### src/rtl/usb4_tx_lane_arbiter.sv
// Packet-atomic arbiter sharing the USB4 logical-layer TX byte stream between
// the ordered-set generator, config response path and transport path.
module usb4_tx_lane_arbiter #(
   parameter int unsigned DATA_W       = 8,
   parameter int unsigned STARVE_LIMIT = 16
) (
   input  logic              local_clk,
   input  logic              rst,
   input  logic              link_en,
   input  logic              os_valid,
   input  logic [DATA_W-1:0] os_data,
   input  logic              os_last,
   output logic              os_grant,
   input  logic              cfg_valid,
   input  logic [DATA_W-1:0] cfg_data,
   input  logic              cfg_last,
   output logic              cfg_grant,
   input  logic              up_valid,
   input  logic [DATA_W-1:0] up_data,
   input  logic              up_last,
   output logic              up_grant,
   input  logic              out_ready,
   output logic              out_valid,
   output logic [DATA_W-1:0] out_data,
   output logic              out_last,
   output logic              arb_busy
);

   localparam int unsigned CNT_W = 8;
   localparam logic [1:0] S_IDLE = 2'd0;
   localparam logic [1:0] S_OS   = 2'd1;
   localparam logic [1:0] S_CFG  = 2'd2;
   localparam logic [1:0] S_UP   = 2'd3;

   logic [1:0]       state, state_nx;
   logic             rr, rr_nx;
   logic [CNT_W-1:0] starve_cnt, starve_nx;
   logic             starve_skip;
   logic             other_req;
   logic             pkt_done;

   assign starve_skip = (starve_cnt >= CNT_W'(STARVE_LIMIT));
   assign other_req   = cfg_valid | up_valid;
   assign pkt_done    = out_valid & out_ready & out_last;

   // Lane mux: follows whichever source the FSM currently grants.
   always_comb begin
      out_valid = 1'b0;
      out_data  = '0;
      out_last  = 1'b0;
      case (state)
         S_OS: begin
            out_valid = os_valid;
            out_data  = os_data;
            out_last  = os_last;
         end
         S_CFG: begin
            out_valid = cfg_valid;
            out_data  = cfg_data;
            out_last  = cfg_last;
         end
         S_UP: begin
            out_valid = up_valid;
            out_data  = up_data;
            out_last  = up_last;
         end
         default: ;
      endcase
   end

   // Arbitration in IDLE only; a grant is released solely by an accepted last beat.
   always_comb begin
      state_nx  = state;
      rr_nx     = rr;
      starve_nx = starve_cnt;
      case (state)
         S_IDLE: begin
            if (link_en) begin
               if (os_valid && (!starve_skip || !other_req)) state_nx = S_OS;
               else if (cfg_valid && up_valid)                state_nx = rr ? S_UP : S_CFG;
               else if (cfg_valid)                            state_nx = S_CFG;
               else if (up_valid)                             state_nx = S_UP;
            end
         end
         S_OS: begin
            if (pkt_done) begin
               state_nx = S_IDLE;
               if (!other_req)               starve_nx = '0;
               else if (starve_cnt != '1)    starve_nx = starve_cnt + CNT_W'(1);
            end
         end
         S_CFG: begin
            if (pkt_done) begin
               state_nx  = S_IDLE;
               rr_nx     = 1'b1;
               starve_nx = '0;
            end
         end
         default: begin
            if (pkt_done) begin
               state_nx  = S_IDLE;
               rr_nx     = 1'b0;
               starve_nx = '0;
            end
         end
      endcase
   end

   always_ff @(posedge local_clk) begin
      if (rst) begin
         state      <= S_IDLE;
         rr         <= 1'b0;
         starve_cnt <= '0;
         os_grant   <= 1'b0;
         cfg_grant  <= 1'b0;
         up_grant   <= 1'b0;
         arb_busy   <= 1'b0;
      end else begin
         state      <= state_nx;
         rr         <= rr_nx;
         starve_cnt <= starve_nx;
         os_grant   <= (state_nx == S_OS);
         cfg_grant  <= (state_nx == S_CFG);
         up_grant   <= (state_nx == S_UP);
         arb_busy   <= (state_nx != S_IDLE);
      end
   end

endmodule

### config.mk
export PLATFORM = asap7
export DESIGN_NAME = usb4_tx_lane_arbiter
export DESIGN_NICKNAME = d
export VERILOG_FILES = /design/src/rtl/usb4_tx_lane_arbiter.sv
export SDC_FILE = /design/constraint.sdc
export NUM_CORES = 1
export LEC_CHECK = 0
export BUFFER_PORTS_ARGS = -buffer_cell BUFx2_ASAP7_75t_R
export CORE_ASPECT_RATIO = 1.25
export CORE_UTILIZATION = 54
export CORNER = TC
export DETAILED_ROUTE_END_ITERATION = 8
export GPL_TIMING_DRIVEN = 0
export PLACE_DENSITY = 0.95
export SLEW_MARGIN = 20
export SYNTH_ARGS = -nofsm -noshare
export SYNTH_HDL_FRONTEND = slang
export SYNTH_SLANG_ARGS = --single-unit
export TNS_END_PERCENT = 50
### constraint.sdc
# times in ps, capacitances in fF
create_clock -name local_clk -period 405 [get_ports local_clk]
set_input_delay 20.25 -clock local_clk [delete_from_list [all_inputs] [get_ports local_clk]]
set_output_delay 20.25 -clock local_clk [all_outputs]
set_load 10 [all_outputs]
**Yosys cells after proc, flatten, opt, wreduce, memory -nomap -nowiden**

Cells that the tools add are included.
Widths: inputs -> output; s select.

- Bits in registers: 15
- Input port bits: 34
- Output and inout port bits: 14
- Logic and storage cells: 51

- $add $sub $neg: 1
- $lt $le $gt $ge: 1
- Equality and inequality tests: 8
- Multiplexer cells: 19
- Bitwise operators: 5
- Reduce and logical (&&, ||, !) cells: 10

Operators by type and width:

| operator | number |
|---|---|
| $mux 8 | 4 |
| $pmux 8 s3 | 1 |
| $pmux 8 s2 | 1 |
| $mux 2 | 7 |
| $add 8x1->8 const B | 1 |
| $eq 2x2->1 const B | 4 |
| $ge 8x5->1 const B | 1 |
| $ne 8x8->1 const B | 1 |
| $pmux 1 s3 | 2 |
| $eq 2x1->1 const B | 2 |
| $mux 1 | 3 |
| $ne 3x3->1 const B | 1 |
| $reduce_and 3->1 | 1 |
| $and 1x1->1 | 2 |
| $logic_and 1x1->1 | 2 |
| $logic_not 1->1 | 2 |
| $logic_not 2->1 | 1 |
| $not 1->1 | 2 |
| $pmux 1 s2 | 1 |
| $reduce_and 2->1 | 1 |
| $reduce_bool 2->1 | 1 |
| $reduce_or 2->1 | 1 |
| $logic_or 1x1->1 | 1 |
| $or 1x1->1 | 1 |

**Longest topological paths before layout**

Gate-level depths: netlist of the first run.

- Depth after elaboration: 8
- Depth in mapped cells: 8
- Mapped depth without buffers: 5

**Worst setup path after synthesis of the first run**

Ideal clock, no wire load.

- Path kind: register to register
- Start point: reg state[0]
- End point: reg starve_cnt[0]
- Library setup time: 21.5 ps
- Arrival: 263.5 ps
- Data required time: 383.5 ps
- Slack: 120.0 ps
- Stages on the path, launching flop included: 8
- Path buffers: 2
- Clock period less this slack: 285.0 ps
- Cells stage by stage: DFFHQNx1 INVx2 OA211x2 OR4x1 BUFx6f BUFx12f OR4x1 AOI21x1

- Cells in the longest elaborated chain, start to end: 5
- Elaborated cells between the ends (all ways): 12
- Those cells by class: eq/ne (4); mux (3); bitwise (3); reduce/logical (2)

Ends and longest elaborated chain:

| element | RTL line | source |
|---|---|---|
| start, declared | 35 | `logic [1:0] state, state_nx;` |
| start signal, assigned | 119 | `state <= state_nx;` |
| $eq 2x2->1 (tied with other cells) | 51 | `case (state)` |
| $pmux 1 s3 | 51 |  |
| $and 1x1->1 (2 in series) | 44 | `assign pkt_done = out_valid & out_ready & out_last;` |
| $reduce_and 3->1 (no source line) | n/a |  |
| end signal, assigned | 121 | `starve_cnt <= starve_nx;` |
| end, declared | 37 | `logic [CNT_W-1:0] starve_cnt, starve_nx;` |

Parallel ways exist; a longest one is shown, timed or not.
A chain may end at the register's enable or synchronous reset.

**Final worst setup path of the first run**

- Start point: reg state[0]
- End point: out out_data[0]

- Cells in the longest elaborated chain, start to end: 2
- Elaborated cells between the ends (all ways): 4
- Those cells by class: eq/ne (3); mux (1)

Ends and longest elaborated chain:

| element | RTL line | source |
|---|---|---|
| $eq 2x2->1 or $eq 2x1->1 (tied branches) | 51 |  |
| $pmux 8 s3 * | 51 |  |
| end, declared | 24 | `output logic [DATA_W-1:0] out_data,` |

Every way passes the cells marked *; elsewhere a longest branch is shown, timed or not.

==> impl_metrics.yaml, run 1 <==
outcome:
  status: "finished, final reports clean"
setup_path:
  critical_path.top_delay_family: "buffers and inverters"
  worstSetupPathType: "reg2out"
  arrival_ps: 292
  crit_path_start_kind: "flop"
  critPathMaxFanout: 10
  path_cells: "INVx2 -> BUFx2 -> AND2x2 -> AO22x1 -> BUFx2"
  end_kind: "output port"
  slowest_delay_ps: 76
  cp_common_cell: "BUFx2"
  path_buf_inv: 3
  critPathRequiredTime_ps: 385
  slowest_stage: "DFFHQNx1"
cts:
  postCtsSetupBuffers: 0
  cts_buffers: 3
  htreeDepth: 1
  insertion_delay_ps: 45
  cts-root-buf: "BUFx2"
  cts_resized: 0
  cts_tree: "built"
  clkTransAtPathRegs_ps: 29
  cts.sinks: 15
  clockBufferDepth: 2
synthesis:
  ys_warn_count: 1
  yosys.area.top_type: "DFFHQNx1"
  synth_top_area_share_pct: 27.20
  synth-main-ff-cell: "DFFHQNx1"
  netlist_instances: 135
  synth_area_um2: 16.08
  ys_ff_latch: 15
  synthTopCellsByArea: "DFFHQNx1, AND2x2, AO22x1, AO21x1, INVx1"
  synth-async-reset-ratio_pct: 0
  syn-num-nets: 169
  synth_cell_types: 28
  yosysSeqAreaShare_pct: 27.20
  avgSynthCellArea_um2: 0.1191
route:
  vias: 1446
  avgRoutedWirePerCell_um: 1.604
  route.detailed.drc: 0
  first_iter_violations: 37
  finalWirelength_um: 369
  vias_per_cell: 6.287
  postRouteAntennaNets: 0
  dr.pass1.iters: 3
sta:
  grt_setup_unrepaired: "no"
  fmax_ghz: 3.198
  finalSetupViolCount: 0
  max_slew_margin_pct: 80.46
  hold_viol: 0
  tns_ps: 0
  clock_skew_ps: 3.274
  drv_slew: 0
  min_period_ps: 312.7
  worst_slew_pin_slew_ps: 62.54
  min_period_over_period_pct: 77.21
grt:
  grt_pass1_vias: 1481
  grt_pass1_wl_um: 609
  grt_max_degree: 11
  grt.overflow.total: 0
  grt_use_total_pct: 8.207
placement:
  portBuffers: 46
  hpwl_um: 309.2
  place.gp.congestion: 0.5005
cells_and_area:
  drive_gt1_share_pct: 45.70
  layout_commonest_cell: "BUFx2"
  fillers: 140
  layout_common_cells: "BUFx2, INVx1, DFFHQNx1, AND2x2, AO21x1"
  final_nets: 221
  final_util_pct: 74.31
  area_delta_synth_final_pct: 31.91
  diodes: 0
floorplan:
  start_util_pct: 56.33
  core_area_um2: 28.55
  die_area_um2: 55.74
  die_h_um: 8.101
  die_w_um: 6.881
  row_count: 22
  io_pins: 48
min_path:
  hp-class: "in2reg"
power_and_ir_drop:
  peakVddDrop_mv: 3.124
  p_leak_nw: 18.70
  power_density_nw_per_um2: 6407
run:
  maxCapViolCount: 0
## synth_stat cells (3+ instances only)
cell type / count
AND3x1: 7
BUFx2: 5
OA211x2: 3
OAI21x1: 6
AO22x1: 8
OA21x2: 5
DFFHQNx1: 15
NOR2x1: 7
AO21x1: 9
INVx1: 16
OR4x1: 6
AND2x2: 14
OR3x1: 8
AO32x1: 4
AOI21x1: 5
NOR3x1: 3
## cells by family after synthesis
group	after synthesis	share of synthesized area (%)
AND/OR/NAND/NOR	51	31.19
AO/OA/AOI/OAI	43	30.55
buffers and inverters	26	11.06
flip-flops	15	27.20
## worst paths after layout
path	startpoint	cells after the start	slack [ps]	to
hold reg to reg	starve_cnt[6]$_SDFFE_PP0P_	1	65	starve_cnt[6]$_SDFFE_PP0P_
setup / recovery	state[0]$_SDFF_PP0_	5	92	out_data[0]
hold / removal	rst	3	15	arb_busy$_SDFF_PP0_
setup reg to reg	state[0]$_SDFF_PP0_	7	104	starve_cnt[0]$_SDFFE_PP0P_
## state kept, by name, summed over array words and instances (netlist names)
register and count:
starve_cnt 8, up_grant 1, cfg_grant 1, state 2
arb_busy 1, rr 1, os_grant 1
## area by class of cell
type                    instances  area [um2]  share of cell area, %
clock buffers                   4      0.4228                  1.993
flip-flops and latches         15       4.374                  20.62
inverters                      18      0.8602                  4.055
multi-input cells              94       9.929                  46.80
well taps                      44       1.283                  6.048
repair buffers                 47       3.426                  16.15
plain buffers                   8      0.9185                  4.330
## worst reg2reg max path, stage by stage, from the launching register on
cell	delay, ps
DFFHQNx1	77
INVx2	27
OA211x2	48
OR4x1	38
BUFx6f	25
BUFx12f	23
OR4x1	40
AOI21x1	13
## report_power, final
group | switching, W | leakage [nW] | internal [W]
Clock | 0.0000152 | 0.512 | 0.0000179
Sequential | 0.00000107 | 3.31 | 0.0000460
Combinational | 0.0000341 | 14.9 | 0.0000216
Total | 0.0000503 | 18.7 | 0.0000856
## stage by stage
stage	power, W	setup slack [ps]	area, um2	hold slack [ps]	cells
5_1_grt	0.0001391	83.88	21.21	14.45	230
4_1_cts	0.0001361	93.85	21.21	15.01	230
3_5_place_dp	0.0001046	105.6	20.72	52.06	225
6_report	0.0001359	92.32	21.21	15.45	230
2_1_floorplan	0.00009132	120.0	16.08	47.32	135
3_3_place_gp	0.0001035	107.4	20.72	51.70	225
## what timing repair did
item                       4_1_cts  5_1_grt
hold endpoints to repair         2        0
hold buffers                     1        0
setup endpoints to repair        0        0
## routing by layer
metal	GRT usage [%]	wire [um]	part of all wire (%)	vias to the layer above
M1	-	-	-	581
M2	15.37	118	32	719
M3	18.33	194	53	110
M4	1.385	29	7.9	36
M5	4.610	27	7.3	0
M6	0	0	0	0
M7	0	0	0	-
(Power assumes the default switching activity.)
==> run 2, diff against run 1 <==
--- a/config.mk
+++ b/config.mk
@@ -7,11 +7,11 @@
 export LEC_CHECK = 0
 export BUFFER_PORTS_ARGS = -buffer_cell BUFx2_ASAP7_75t_R
 export CORE_ASPECT_RATIO = 1.25
-export CORE_UTILIZATION = 54
+export CORE_UTILIZATION = 45
 export CORNER = TC
 export DETAILED_ROUTE_END_ITERATION = 8
 export GPL_TIMING_DRIVEN = 0
-export PLACE_DENSITY = 0.95
+export PLACE_DENSITY = 0.86
 export SLEW_MARGIN = 20
 export SYNTH_ARGS = -nofsm -noshare
 export SYNTH_HDL_FRONTEND = slang
==> constraint.sdc (replaced) <==
# times in ps, capacitances in fF
create_clock -name local_clk -period 285 [get_ports local_clk]
set_input_delay 14.25 -clock local_clk [delete_from_list [all_inputs] [get_ports local_clk]]
set_output_delay 14.25 -clock local_clk [all_outputs]
set_load 10 [all_outputs]
==> run 2 against run 1 <==
  * The flow now finishes with violations (setup timing)
  * Global-route usage is 0.89 points lower
  * Die area grew 14%
  * Hold slack worse by 4.9 ps
  * Sequential cell count did not move
  * Combinational power rose by 53%
  * Non-clock buffer count up 10
  * Final cell count grew 6.1%
  * Power is 46% higher
  * First-iteration DRC count decreased by 46%
==> impl_metrics.yaml, run 2 (synthesized netlist as in run 1, its figures left out) <==
sta:
  fmax_ghz: 3.487
  hold_viol: 0
  hold_ws_ps: 10.52
  min_period_ps: 286.8
  min_period_over_period_pct: 100.6
  drv_slew: 0
  clock_skew_ps: 4.105
  grt_setup_unrepaired: "yes"
  max_slew_margin_pct: 80.92
  finalSetupViolCount: 4
  setup_ws_ps: -1.785
  tns_ps: -4.035
  worst_slew_pin_slew_ps: 61.07
power_and_ir_drop:
  power_switching_w: 0.00007155
  seq_power_share_pct: 33.7
  power_frac_comb_pct: 43.0
  p_leak_nw: 21.20
  p_int_w: 0.0001263
  power_density_nw_per_um2: 8823
  sw_frac_of_total_pct: 36.16
  peakVddDrop_mv: 3.786
  p_clk_share_pct: 23.3
setup_path:
  critPathMaxFanout: 6
  critical_path.top_delay_family: "simple AND/OR/NAND/NOR gates"
  arrival_ps: 329
  path_cells: "BUFx3 -> NAND2x1 -> OA211x2 -> OR4x1 -> BUFx6f -> BUFx6f -> OR3x1 -> AO32x1"
  crit_cells: 8
  crit_path_start_kind: "flop"
  slowest_delay_ps: 69
  end_kind: "flop"
  worstSetupPathType: "reg2reg"
  critPathRequiredTime_ps: 327
  r2r_cells: 8
  path_buf_inv: 3
  cp_common_cell: "BUFx6f"
  slowest_stage: "DFFHQNx1"
cells_and_area:
  layout_commonest_cell: "BUFx2"
  regMostFlops: "starve_cnt"
  drive_gt1_share_pct: 48.98
  diodes: 0
  reg_top3: "starve_cnt (8), state (2)"
  layout_common_cells: "BUFx2, BUFx3, INVx1, DFFHQNx1, AND2x2"
  fillers: 174
  final_nets: 231
  area_delta_synth_final_pct: 39.44
  largest_reg_flops: 8
  seq_area_um2: 4.374
  multi_input_area_um2: 9.944
placement:
  portBuffers: 46
  hpwl_um: 298.9
  place.gp.congestion: 0.4811
floorplan:
  io_pins: 48
  die_area_um2: 63.79
  core_area_um2: 34.29
  die_w_um: 7.346
  die_h_um: 8.683
  row_count: 24
  start_util_pct: 46.90
grt:
  grt_use_total_pct: 7.314
  grt_pass1_wl_um: 612
  grt_max_degree: 11
  grt.overflow.total: 0
  grt_pass1_vias: 1512
outcome:
  violations: "setup timing"
  status: "finished, violations left"
cts:
  insertion_delay_ps: 44
  htreeDepth: 1
  cts_tree: "built"
  clockBufferDepth: 2
  cts.sinks: 15
  cts-root-buf: "BUFx2"
  clkTransAtPathRegs_ps: 29
  cts_buffers: 3
route:
  postRouteAntennaNets: 0
  dr.pass1.iters: 2
  avgRoutedWirePerCell_um: 1.582
  vias: 1495
  first_iter_violations: 20
  vias_per_cell: 6.127
  route.detailed.drc: 0
  finalWirelength_um: 386
min_path:
  hold-path-cell-count: 3
  hp-class: "in2reg"
run:
  maxCapViolCount: 0
## run 2: cell count changes in the layout (fill, tap and decap cells not counted)
cell,delta
BUFx3,+17
BUFx2,-9
AO21x1,-1
AO21x2,+1
BUFx4,+1
BUFx6f,+1
## run 2: worst paths after layout
kind | startpoint | end | slack (ps)
setup / recovery | state[0]$_SDFF_PP0_ | starve_cnt[1]$_SDFFE_PP0P_ | -2
hold / removal | rst | starve_cnt[0]$_SDFFE_PP0P_ | 11
setup reg to reg | state[0]$_SDFF_PP0_ | starve_cnt[1]$_SDFFE_PP0P_ | -2
hold reg to reg | starve_cnt[6]$_SDFFE_PP0P_ | starve_cnt[6]$_SDFFE_PP0P_ | 63
## run 2: cell type report
class	instances	share of cell area [%]
Timing Repair Buffer	57	20.03
Multi-Input combinational cell	94	44.34
Buffer	8	4.161
Tap cell	48	6.242
Sequential cell	15	19.51
Inverter	18	3.836
Clock buffer	4	1.886
## run 2: metrics by stage
step                      setup WS (ps)  std cells  power [W]  area (um2)  utilization, %
final                            -1.785        244  0.0001979       22.42           65.39
after global routing             -7.322        244  0.0002022       22.42           65.39
after detailed placement         -15.80        229  0.0001485       20.83           60.76
after CTS                        0.3973        241  0.0001960       22.03           64.24
after floorplan                 0.01790        135  0.0001298       16.08               -
after global placement           -12.85        229  0.0001472       20.83           60.76
## run 2: worst min-delay path, delay by kind of cell
| family | cells | cell delay (ps) |
|---|---|---|
| buf+inv | 2 | 43 |
| compound gates | 1 | 13 |
## run 2: power groups by stage
| stage | Clock [W] | Combinational (W) | Sequential [W] |
|---|---|---|---|
| finish | 0.0000461 | 0.0000851 | 0.0000666 |
| CTS | 0.0000466 | 0.0000829 | 0.0000666 |
| detailed placement | 0 | 0.0000789 | 0.0000696 |
| global placement | 0 | 0.0000776 | 0.0000696 |
| floorplan | 0 | 0.0000604 | 0.0000694 |
| global route | 0.0000479 | 0.0000877 | 0.0000667 |
## run 2: what timing repair did
action                     CTS  global route
setup endpoints to repair   16            18
hold buffers                 1             0
cloned                       1             0
setup buffers                6             3
pin swaps                    5             1
gates resized for setup      1             9
hold endpoints to repair     5             0
## run 2: routing by layer
| metal | wire length (um) | up-vias | global-route usage [%] |
|---|---|---|---|
| M5 | 20 | 0 | 2.781 |
| M2 | 125 | 761 | 13.35 |
| M1 | - | 601 | - |
| M3 | 198 | 105 | 16.46 |
| M4 | 41 | 28 | 2.381 |
| M7 | 0 | - | 0 |
| M6 | 0 | 0 | 0 |
